--- config.mk ---
export PLATFORM = ihp-sg13g2
export DESIGN_NAME = chroma_upsample_h
export DESIGN_NICKNAME = d
export VERILOG_FILES = /design/src/rtl/chroma_upsample_h_pkg.sv /design/src/rtl/chroma_upsample_h_times3.sv /design/src/rtl/chroma_upsample_h.sv
export SDC_FILE = /design/constraint.sdc
export NUM_CORES = 1
export LEC_CHECK = 0
export BUFFER_PORTS_ARGS = -buffer_cell sg13g2_buf_1
export CAP_MARGIN = 20
export CORE_ASPECT_RATIO = 2
export CORE_MARGIN = 20
export CORE_UTILIZATION = 45
export DETAILED_ROUTE_END_ITERATION = 16
export GPL_TIMING_DRIVEN = 0
export PLACE_DENSITY = 0.75
export REMOVE_ABC_BUFFERS = 1
export SETUP_SLACK_MARGIN = 0.1
export SLEW_MARGIN = 40
export SYNTH_ARGS = -nofsm -noshare
export SYNTH_HDL_FRONTEND = slang
export SYNTH_SLANG_ARGS = --single-unit
--- constraint.sdc ---
create_clock -name clk -period 2.1 [get_ports clk]
set_input_delay 0.42 -clock clk [delete_from_list [all_inputs] [get_ports clk]]
set_output_delay 0.42 -clock clk [all_outputs]
set_load 0.02 [all_outputs]
--- src/rtl/chroma_upsample_h_pkg.sv ---
// Shared definitions for the horizontal 4:2:2 -> 4:4:4 chroma upsampler.
package chroma_upsample_h_pkg;

  localparam int W   = 8;
  localparam int RND = 2;

  typedef enum logic [1:0] {
    IDLE = 2'd0,
    EVEN = 2'd1,
    WAIT = 2'd2,
    ODD  = 2'd3
  } state_t;

endpackage

--- src/rtl/chroma_upsample_h_times3.sv ---
// Combinational multiply-by-three built from a single shift and add.
module chroma_times3 #(
  parameter int W = 8
) (
  input  logic [W-1:0] x,
  output logic [W+1:0] y
);

  assign y = {1'b0, x, 1'b0} + {2'b00, x};

endmodule

--- src/rtl/chroma_upsample_h.sv ---
// Streaming 1:2 horizontal chroma upsampler: each input sample produces an even
// output blended with its left neighbour and an odd output blended with its right.
module chroma_upsample_h
  import chroma_upsample_h_pkg::*;
#(
  parameter int W = chroma_upsample_h_pkg::W
) (
  input  logic         clk,
  input  logic         rst,
  input  logic [W-1:0] in_data,
  input  logic         in_valid,
  input  logic         in_last,
  output logic         in_ready,
  output logic [W-1:0] out_data,
  output logic         out_valid,
  output logic         out_last,
  input  logic         out_ready
);

  state_t         state;
  logic [W-1:0]   prev;
  logic [W-1:0]   cur;
  logic [W-1:0]   nxt;
  logic           cur_last;
  logic           nxt_valid;
  logic           nxt_last;
  logic           out_valid_q;

  logic           in_fire;
  logic           out_fire;
  logic [W+1:0]   cur_x3;
  logic [W-1:0]   nb;
  logic [W+2:0]   sum;

  chroma_times3 #(.W(W)) u_times3 (
    .x (cur),
    .y (cur_x3)
  );

  // Ready depends only on registered state, so there is no combinational
  // loop through the upstream valid.
  always_comb begin
    in_ready = 1'b0;
    case (state)
      IDLE:    in_ready = 1'b1;
      EVEN:    in_ready = !cur_last && !nxt_valid;
      WAIT:    in_ready = 1'b1;
      ODD:     in_ready = 1'b0;
      default: in_ready = 1'b0;
    endcase
    if (rst) in_ready = 1'b0;
  end

  assign in_fire  = in_valid && in_ready;
  assign out_fire = out_valid_q && out_ready;

  // Odd outputs replicate cur at the right edge of a line.
  always_comb begin
    nb = prev;
    if (state == ODD) nb = cur_last ? cur : nxt;
  end

  assign sum       = {1'b0, cur_x3} + {3'b000, nb} + (W+3)'(RND);
  assign out_data  = out_valid_q ? W'(sum >> 2) : '0;
  assign out_valid = out_valid_q;
  assign out_last  = (state == ODD) && cur_last;

  always_ff @(posedge clk or posedge rst) begin
    if (rst) begin
      state       <= IDLE;
      prev        <= '0;
      cur         <= '0;
      nxt         <= '0;
      cur_last    <= 1'b0;
      nxt_valid   <= 1'b0;
      nxt_last    <= 1'b0;
      out_valid_q <= 1'b0;
    end else begin
      case (state)
        IDLE: begin
          if (in_fire) begin
            cur         <= in_data;
            prev        <= in_data;
            cur_last    <= in_last;
            nxt_valid   <= 1'b0;
            state       <= EVEN;
            out_valid_q <= 1'b1;
          end
        end

        EVEN: begin
          if (in_fire) begin
            nxt       <= in_data;
            nxt_last  <= in_last;
            nxt_valid <= 1'b1;
          end
          if (out_fire) begin
            // Without a right neighbour in hand the odd output must wait.
            if (cur_last || nxt_valid || in_fire) begin
              state <= ODD;
            end else begin
              state       <= WAIT;
              out_valid_q <= 1'b0;
            end
          end
        end

        WAIT: begin
          if (in_fire) begin
            nxt         <= in_data;
            nxt_last    <= in_last;
            nxt_valid   <= 1'b1;
            state       <= ODD;
            out_valid_q <= 1'b1;
          end
        end

        ODD: begin
          if (out_fire) begin
            if (cur_last) begin
              state       <= IDLE;
              out_valid_q <= 1'b0;
            end else begin
              prev      <= cur;
              cur       <= nxt;
              cur_last  <= nxt_last;
              nxt_valid <= 1'b0;
              state     <= EVEN;
            end
          end
        end

        default: begin
          state       <= IDLE;
          out_valid_q <= 1'b0;
        end
      endcase
    end
  end

endmodule

==> results of run 1 <==
what timing repair did:
item                       CTS  global route
gates resized for setup     37            13
pin swaps                   19            20
cloned                       0             0
setup endpoints to repair    8            14
setup buffers               38            10
path summary, 6_finish.rpt:
kind	from	to	slack, ps	cells after the start
worst min-delay path	prev[7]	prev[7]	290	2
worst max register to register	state[1]	prev[0]	430	11
max in group asynchronous	rst	nxt[7]	1000	5
worst min register to register	prev[7]	prev[7]	290	2
min in group asynchronous	rst	prev[5]	550	3
worst max-delay path	state[0]	out_data[6]	-320	16
sequential cells by signal (all words and copies together) (netlist names):
name	flops
state	2
cur	8
cur_last	1
nxt_valid	1
nxt	8
prev	8
nxt_last	1
out_valid	1
synthesized netlist by cell type:
master / count / share of area [%]
buf_8: 4 / 2.3
and3_1: 7 / 2.2
o21ai_1: 36 / 8.1
buf_2: 4 / 0.89
nand2_1: 31 / 5.5
xnor2_1: 8 / 2.9
xor2_1: 11 / 3.9
or3_1: 3 / 0.94
dfrbpq_1: 30 / 36
and2_2: 1 / 0.27
a21o_1: 6 / 1.9
nand3b_1: 1 / 0.31
nor2b_1: 1 / 0.22
nand4_1: 2 / 0.54
buf_1: 11 / 2.0
nor2_1: 18 / 3.2
nand3_1: 7 / 1.6
nor3_1: 5 / 1.1
a21oi_1: 35 / 7.8
nand2b_1: 8 / 1.8
a221oi_1: 8 / 2.9
a22oi_1: 6 / 1.6
or2_1: 1 / 0.22
buf_4: 1 / 0.36
and2_1: 16 / 3.6
mux2_1: 12 / 5.4
inv_1: 17 / 2.3
cell type report:
type                       count  area (µm²)  share of cell area, %
clock buffer                   9         131                   2.65
clock inverter                 2        10.9                  0.221
inverter                      17        92.5                   1.88
multi-input combinational    223        2300                   46.8
sequential                    30        1480                   29.9
timing repair buffer          98         913                   18.5
cell families (layout without fill, tap and decap cells):
kind of cell              after synthesis  in the layout
and+or+nand+nor                       101            101
AOI/OAI and AO/OA                      91             91
buffers and inverters                  37            126
xor gates and xnor gates               19             19
muxes                                  12             12
DFF                                    30             30
layer usage:
metal   vias to the layer above  wire length [µm]
Metal5                        -                 9
Metal4                        2               858
Metal3                      140              2980
Metal2                     1027              4680
Metal1                     1209                 -
worst min-delay path, stage by stage, from the launching register on:
cell      delay, ps
dfrbpq_1        180
nand2_1          40
o21ai_1          40
per-stage QoR:
stage / instances / hold WS [ps] / area (µm²)
after floorplan: 270 / 262 / 3830
after global placement: 293 / 272 / 4000
after detailed placement: 320 / 277 / 4190
after CTS: 369 / 288 / 4790
after global routing: 379 / 309 / 4930
final: 379 / 290 / 4930
==> flow_summary.toml, run 1 <==
[timing]
fin_skew_ps = 5.49
period_needed_ps = 2420
hold_viol = 0
worst_slack_ps = -324
drv_slew = 0
min_period_over_period_pct = 115
worst_slew_margin_rel_pct = 84.1
finalSetupViolations = 5
fin_tns_setup_ps = -1170
max_freq_mhz = 413
tightest_slew_ps = 398
drv_fanout = 0
rsz0062_at_grt = "yes"

[synth]
synth_comb_area_leader = "compound AO/OA/AOI/OAI gates"
seq_area_frac_synth_pct = 36.2
yosys_warnings = 1
synth_area_per_cell_um2 = 14.0
synthesis.area_mm2 = 0.00406
synth.distinct_cells = 27
synth_cells = 290
synthMuxAreaShare_pct = 5.37
yosys.area_share.simple_pct = 21.5
synth_xor_area_share_pct = 6.80
synth_seq_cells = 30
synth_compound_area_share_pct = 22.2

[route]
wl_mm = 8.53
drtIter0Drc = 177
drt-wirelength-per-cell_um = 22.5
vias_per_cell = 6.27
drc = 0
postRouteAntennaNets = 0
drt_pass1_iterations = 4
dr_total_vias = 2378

[critical_path]
start_kind = "flop"
worst-path-max-fanout = 6
cp_data_required_time_ps = 1680
cp_top_family = "buffers and inverters"
critPathKind = "reg -> out"
max_stage_delay_ps = 200
cp_num_buf_inv = 7
crit_chain = "buf_8, and2_2, buf_8, buf_2, nor2_1, or3_1, nand3_1, buf_1, nand4_1, buf_2, nand4_1, buf_4, nand3_1, a221oi_1, a21oi_1, buf_2"
cp_common_cell = "buf_2"
cp-end-kind = "output pin"
crit_arrival_ps = 2000
cpMaxStageDelayCell = "dfrbpq_2"

[place]
place.port_buffers = 23
dp_hpwl_mm = 5.76
globalplace.congestion = 0.494
dp_slack_ps = -741

[global_route]
grt_start_max_net_pins = 9
grt_usage_pct = 6.52
grt_pass1_vias = 2164
grt.metal3_usage_pct = 7.73
top_usage_layer = "Metal2"
metal4_usage_pct = 0.252
grt_pass1_wl_mm = 13.4
antenna_found_initial = 0
overflow = 0
gr-usage-metal2_pct = 19.3

[cts]
h-tree-depth = 3
clkTransAtPathRegs_ps = 40
cts_tree = "done"
clk_path_buf_depth = 2
cts_root_buffer = "buf_4"
cts.sinks = 30
cts_buffers = 9
hold_buffers = 0
insertion_delay_ps = 210

[final_layout]
fill_cells = 482
layout-drive-gt1-share_pct = 14.0
nets = 392
final_cell_mix = "66 x buf_1, 36 x o21ai_1, 30 x a21oi_1, 29 x nand2_1, 27 x dfrbpq_1"
fin_util_pct = 57.4
layout_commonest_cell = "buf_1"
area_growth_pct = 21.5
n_antenna_cell = 0

[status]
violations = "setup timing"
run_status = "finished, violations left"

[floorplanning]
die_y_um = 174
coreArea_mm2 = 0.00857
n_tap_cell = 0
io_pins = 24
die_w_um = 107
start_util_pct = 47.3
rows = 34
die_area_mm2 = 0.0187

[run]
maxCapViolations = 0

[hold_path]
hold_class = "reg -> reg"
Power of run 1 is left out: the tool's default activity adds up to more than one toggle a clock period on the data nets, which glitch-free logic cannot reach.
==> run 2: changes to the inputs <==
--- a/config.mk
+++ b/config.mk
@@ -11,7 +11,6 @@
 export CORE_MARGIN = 20
 export CORE_UTILIZATION = 45
 export DETAILED_ROUTE_END_ITERATION = 16
-export GPL_TIMING_DRIVEN = 0
 export PLACE_DENSITY = 0.75
 export REMOVE_ABC_BUFFERS = 1
 export SETUP_SLACK_MARGIN = 0.1
==> run 2 against run 1 <==
  * The flow still finishes with violations (setup timing)
  * Via count down 5.6%
  * Critical path depth down 3
  * Clock skew about the same
  * Largest cell class unchanged
  * Highest routed layer is now Metal4
==> flow_summary.toml, run 2 (synthesis gave the netlist of run 1 again) <==
[status]
run_status = "finished, violations left"
violations = "setup timing"

[floorplanning]
coreArea_mm2 = 0.00857
start_util_pct = 47.3
die_area_mm2 = 0.0187
die_y_um = 174
die_w_um = 107
io_pins = 24
rows = 34
n_tap_cell = 0

[critical_path]
cp_common_cell = "buf_2"
critPathKind = "reg -> out"
max_stage_delay_ps = 220
start_kind = "flop"
worst-path-max-fanout = 6
crit_chain = "nand3b_1, buf_1, o21ai_1, buf_2, a21oi_2, a22oi_1, nand4_1, nand4_1, buf_2, nand3_1, a221oi_1, a21oi_1, buf_2"
cpMaxStageDelayCell = "dfrbpq_2"
cp-end-kind = "output pin"
cp_data_required_time_ps = 1680
crit_arrival_ps = 1910

[global_route]
overflow = 0
grt_pass1_wl_mm = 12.2
grt_pass1_vias = 2013
grt_usage_pct = 5.87
antenna_found_initial = 0
grt_start_max_net_pins = 9

[cts]
hold_buffers = 0
h-tree-depth = 3
cts.sinks = 30
clk_path_buf_depth = 2
clkTransAtPathRegs_ps = 40
cts_tree = "done"
insertion_delay_ps = 220
cts_root_buffer = "buf_4"
cts_buffers = 9

[final_layout]
layout-drive-gt1-share_pct = 9.89
fill_cells = 511
layout_commonest_cell = "buf_1"
finalInstanceArea_mm2 = 0.00464
final_cell_mix = "65 x buf_1, 36 x o21ai_1, 31 x a21oi_1, 30 x nand2_1, 28 x dfrbpq_1"
area_growth_pct = 14.4
nets = 377
n_antenna_cell = 0
register_area_mm2 = 0.00147
reg_top3 = "cur x8, nxt x8, prev x8"
multi_input_area_mm2 = 0.00230

[timing]
max_freq_mhz = 429
finalSetupViolations = 6
drv_slew = 0
period_needed_ps = 2330
hold_viol = 0
fin_skew_ps = 5.63
worst_slack_ps = -229
rsz0062_at_grt = "yes"
worst_slew_margin_rel_pct = 85.5
whs_ps = 284
tightest_slew_ps = 363
drv_fanout = 0
min_period_over_period_pct = 111

[route]
dr_total_vias = 2245
drt-wirelength-per-cell_um = 20.6
vias_per_cell = 6.17
wl_mm = 7.50
drt_pass1_iterations = 4
drc = 0
postRouteAntennaNets = 0
drtIter0Drc = 160

[place]
globalplace.congestion = 0.501
place_area_mm2 = 0.00434
place.port_buffers = 23
dp_hpwl_mm = 5.95

[run]
maxCapViolations = 0

[hold_path]
hold_class = "reg -> reg"
run 2: worst max-delay path: cells and delay by family, from the launching register on:
kind / cells / cell delay, ps
AOI/OAI and AO/OA: 5 / 560
buffers and inverters: 4 / 440
DFF: 1 / 220
and+or+nand+nor: 4 / 490
run 2: area by class of cell:
cell class	instances	area share, %
sequential	30	31.8
clock buffer	9	2.82
clock inverter	2	0.235
inverter	17	1.99
timing repair buffer	83	13.7
multi-input combinational	223	49.5
run 2: per-layer routing:
metal	vias to the layer above	wire length (µm)	track usage (%)
Metal4	0	484	0.252
Metal1	1175	-	-
Metal5	-	0	0
Metal3	88	2560	6.73
Metal2	982	4450	17.7
run 2: path summary, 6_finish.rpt:
path	cells past startpoint	to	startpoint	slack, ps
min in group asynchronous	2	prev[4]	rst	530
max	13	out_data[6]	state[1]	-230
max reg2reg	8	nxt[4]	cur_last	550
max in group asynchronous	4	prev[2]	rst	1050
min reg2reg	2	prev[7]	prev[7]	280
min	2	prev[7]	prev[7]	280
run 2: metrics by stage:
stage | std cells | setup TNS [ps] | worst slack [ps] | utilization, %
finish | 364 | -975 | -229 | 54.1
global route | 364 | -2210 | -410 | 54.1
CTS | 357 | -918 | -226 | 53.2
detailed placement | 340 | -83.8 | -41.5 | 50.7
global placement | 340 | 0 | 3.16 | 50.7
floorplan | 270 | -107 | -66.6 | -
run 2: timing repair:
action / in CTS / in global routing
setup buffers: 6 / 7
resized for setup: 12 / 10
endpoints found under the setup margin: 6 / 8
pin swaps: 14 / 12
endpoints found under the hold margin: 0 / 0
Power of run 2 is left out for the same reason.
==> run 3: changes to the inputs <==
--- a/config.mk
+++ b/config.mk
@@ -11,7 +11,7 @@
 export CORE_MARGIN = 20
 export CORE_UTILIZATION = 45
 export DETAILED_ROUTE_END_ITERATION = 16
-export PLACE_DENSITY = 0.75
+export PLACE_DENSITY = 0.77
 export REMOVE_ABC_BUFFERS = 1
 export SETUP_SLACK_MARGIN = 0.1
 export SLEW_MARGIN = 40
==> constraint.sdc (replaced) <==
create_clock -name clk -period 2 [get_ports clk]
set_input_delay 0.4 -clock clk [delete_from_list [all_inputs] [get_ports clk]]
set_output_delay 0.4 -clock clk [all_outputs]
set_load 0.02 [all_outputs]
==> run 3 against run 2 <==
  * The run still ends with setup timing unresolved
  * First-iteration DRC count up 1.3%
  * Critical path depth unchanged
  * Non-clock buffer count increased by 36
  * Sequential share of layout area fell by 2.2 points
  * Count of clock-buffer cells in the layout did not move
  * Flip-flop and latch count stayed put
==> flow_summary.toml, run 3 (synthesis gave the netlist of run 1 again) <==
[timing]
period_needed_ps = 2330
hold_viol = 0
worst_slack_ps = -330
rsz0062_at_grt = "yes"
fin_skew_ps = 8.14
drv_slew = 0
drv_fanout = 0
tightest_slew_ps = 420
max_freq_mhz = 429
min_period_over_period_pct = 117
worst_slew_margin_rel_pct = 83.3
finalSetupViolations = 7
fin_tns_setup_ps = -1730

[critical_path]
cp_data_required_time_ps = 1600
cp_common_cell = "buf_2"
critPathKind = "reg -> out"
worstReg2RegEnd = "prev[5]"
crit_chain = "and2_2, buf_2, nor2_1, o21ai_1, buf_2, a21oi_2, a21oi_1, nand4_1, buf_2, nand2_2, nand2_2, a221oi_1, buf_2"
worst-path-max-fanout = 7
crit_arrival_ps = 1930
cp-endpoint = "out_data[7]"
cp_top_family = "buffers and inverters"
max_stage_delay_ps = 220
cp_num_cells = 13
crit_start = "state[1]"
r2r-start = "state[1]"
start_kind = "flop"
cpMaxStageDelayCell = "dfrbpq_2"
cp-end-kind = "output pin"
cp_num_buf_inv = 4
reg2reg_depth = 8
reg2reg_slack_ps = 410

[cts]
hold_buffers = 0
cts_root_buffer = "buf_4"
h-tree-depth = 3
cts.sinks = 30
clk_path_buf_depth = 2
clkTransAtPathRegs_ps = 40
cts_buffers = 9
insertion_delay_ps = 220
cts_tree = "done"

[global_route]
antenna_found_initial = 0
grt_pass1_wl_mm = 14.0
grt_usage_pct = 6.82
grt_start_max_net_pins = 9
grt_pass1_vias = 2272
overflow = 0

[final_layout]
fill_cells = 486
final_cell_mix = "92 x buf_1, 36 x o21ai_1, 29 x a21oi_1, 28 x nand2_1, 27 x dfrbpq_1"
layout_commonest_cell = "buf_1"
reg_top3 = "cur x8, nxt x8, prev x8"
n_antenna_cell = 0
finalInstanceArea_mm2 = 0.00499
area_growth_pct = 23.0
nets = 413
register_area_mm2 = 0.00148
multi_input_area_mm2 = 0.00232
layout-drive-gt1-share_pct = 12.8

[floorplanning]
die_y_um = 174
start_util_pct = 47.3
rows = 34
io_pins = 24
coreArea_mm2 = 0.00857
n_tap_cell = 0
die_w_um = 107
die_area_mm2 = 0.0187

[route]
route.metal3.wl_mm = 2.55
drt_pass1_iterations = 4
dr_wl_metal4_um = 949
metal2_length_mm = 5.18
wl_mm = 8.67
vias_per_cell = 6.20
drtIter0Drc = 162
drt-wirelength-per-cell_um = 21.7
postRouteAntennaNets = 0
drc = 0
dr_total_vias = 2478

[status]
run_status = "finished, violations left"
violations = "setup timing"

[place]
dp_hpwl_mm = 6.41
place.port_buffers = 23
place_area_mm2 = 0.00450
globalplace.congestion = 0.490

[hold_path]
hold_class = "reg -> reg"

[run]
maxCapViolations = 0
==> run 3: cell count changes in the layout (fill, tap and decap cells not counted), sizes merged <==
| cell | before | now |
|---|---|---|
| buf | 92 | 128 |
==> run 3: metal layers <==
metal	part of all wire, %	GRT usage [%]
Metal2	60	21.1
Metal3	29	6.99
Metal4	11	0.756
Metal5	0	0
==> run 3: area by class of cell <==
type	count	area share [%]
clock inverters	2	0.218
inverters	17	1.85
multi-input cells	223	46.5
repair buffers	119	19.3
flip-flops and latches	30	29.6
clock buffers	9	2.62
==> run 3: tightest hold or removal path: stages (launching register included) <==
cell	delay, ps
dfrbpq_1	180
nand2_1	40
o21ai_1	40
==> run 3: worst min-delay path by stage <==
stage / start / end / slack, ps / cells past startpoint
2_1_floorplan: prev[0] / prev[0] / 260 / 2
3_3_place_gp: prev[7] / prev[7] / 270 / 2
3_5_place_dp: prev[7] / prev[7] / 280 / 2
4_1_cts: prev[7] / prev[7] / 290 / 2
5_1_grt: prev[7] / prev[7] / 310 / 2
6_report: prev[7] / prev[7] / 280 / 2
==> run 3: metrics by stage <==
step           cells  util (%)  hold WS (ps)  worst slack, ps
3_3_place_gp     358      52.5           273            -44.0
6_report         400      58.2           283             -330
3_5_place_dp     358      52.5           276             -144
4_1_cts          395      57.0           286             -281
2_1_floorplan    270         -           262             -147
5_1_grt          400      58.2           314             -489
==> run 3: what timing repair did <==
item                       4_1_cts  5_1_grt
setup buffers                   26        5
resized for setup               18       18
pin swaps                       19       19
setup endpoints to repair        7        8
Power of run 3 is left out for the same reason.
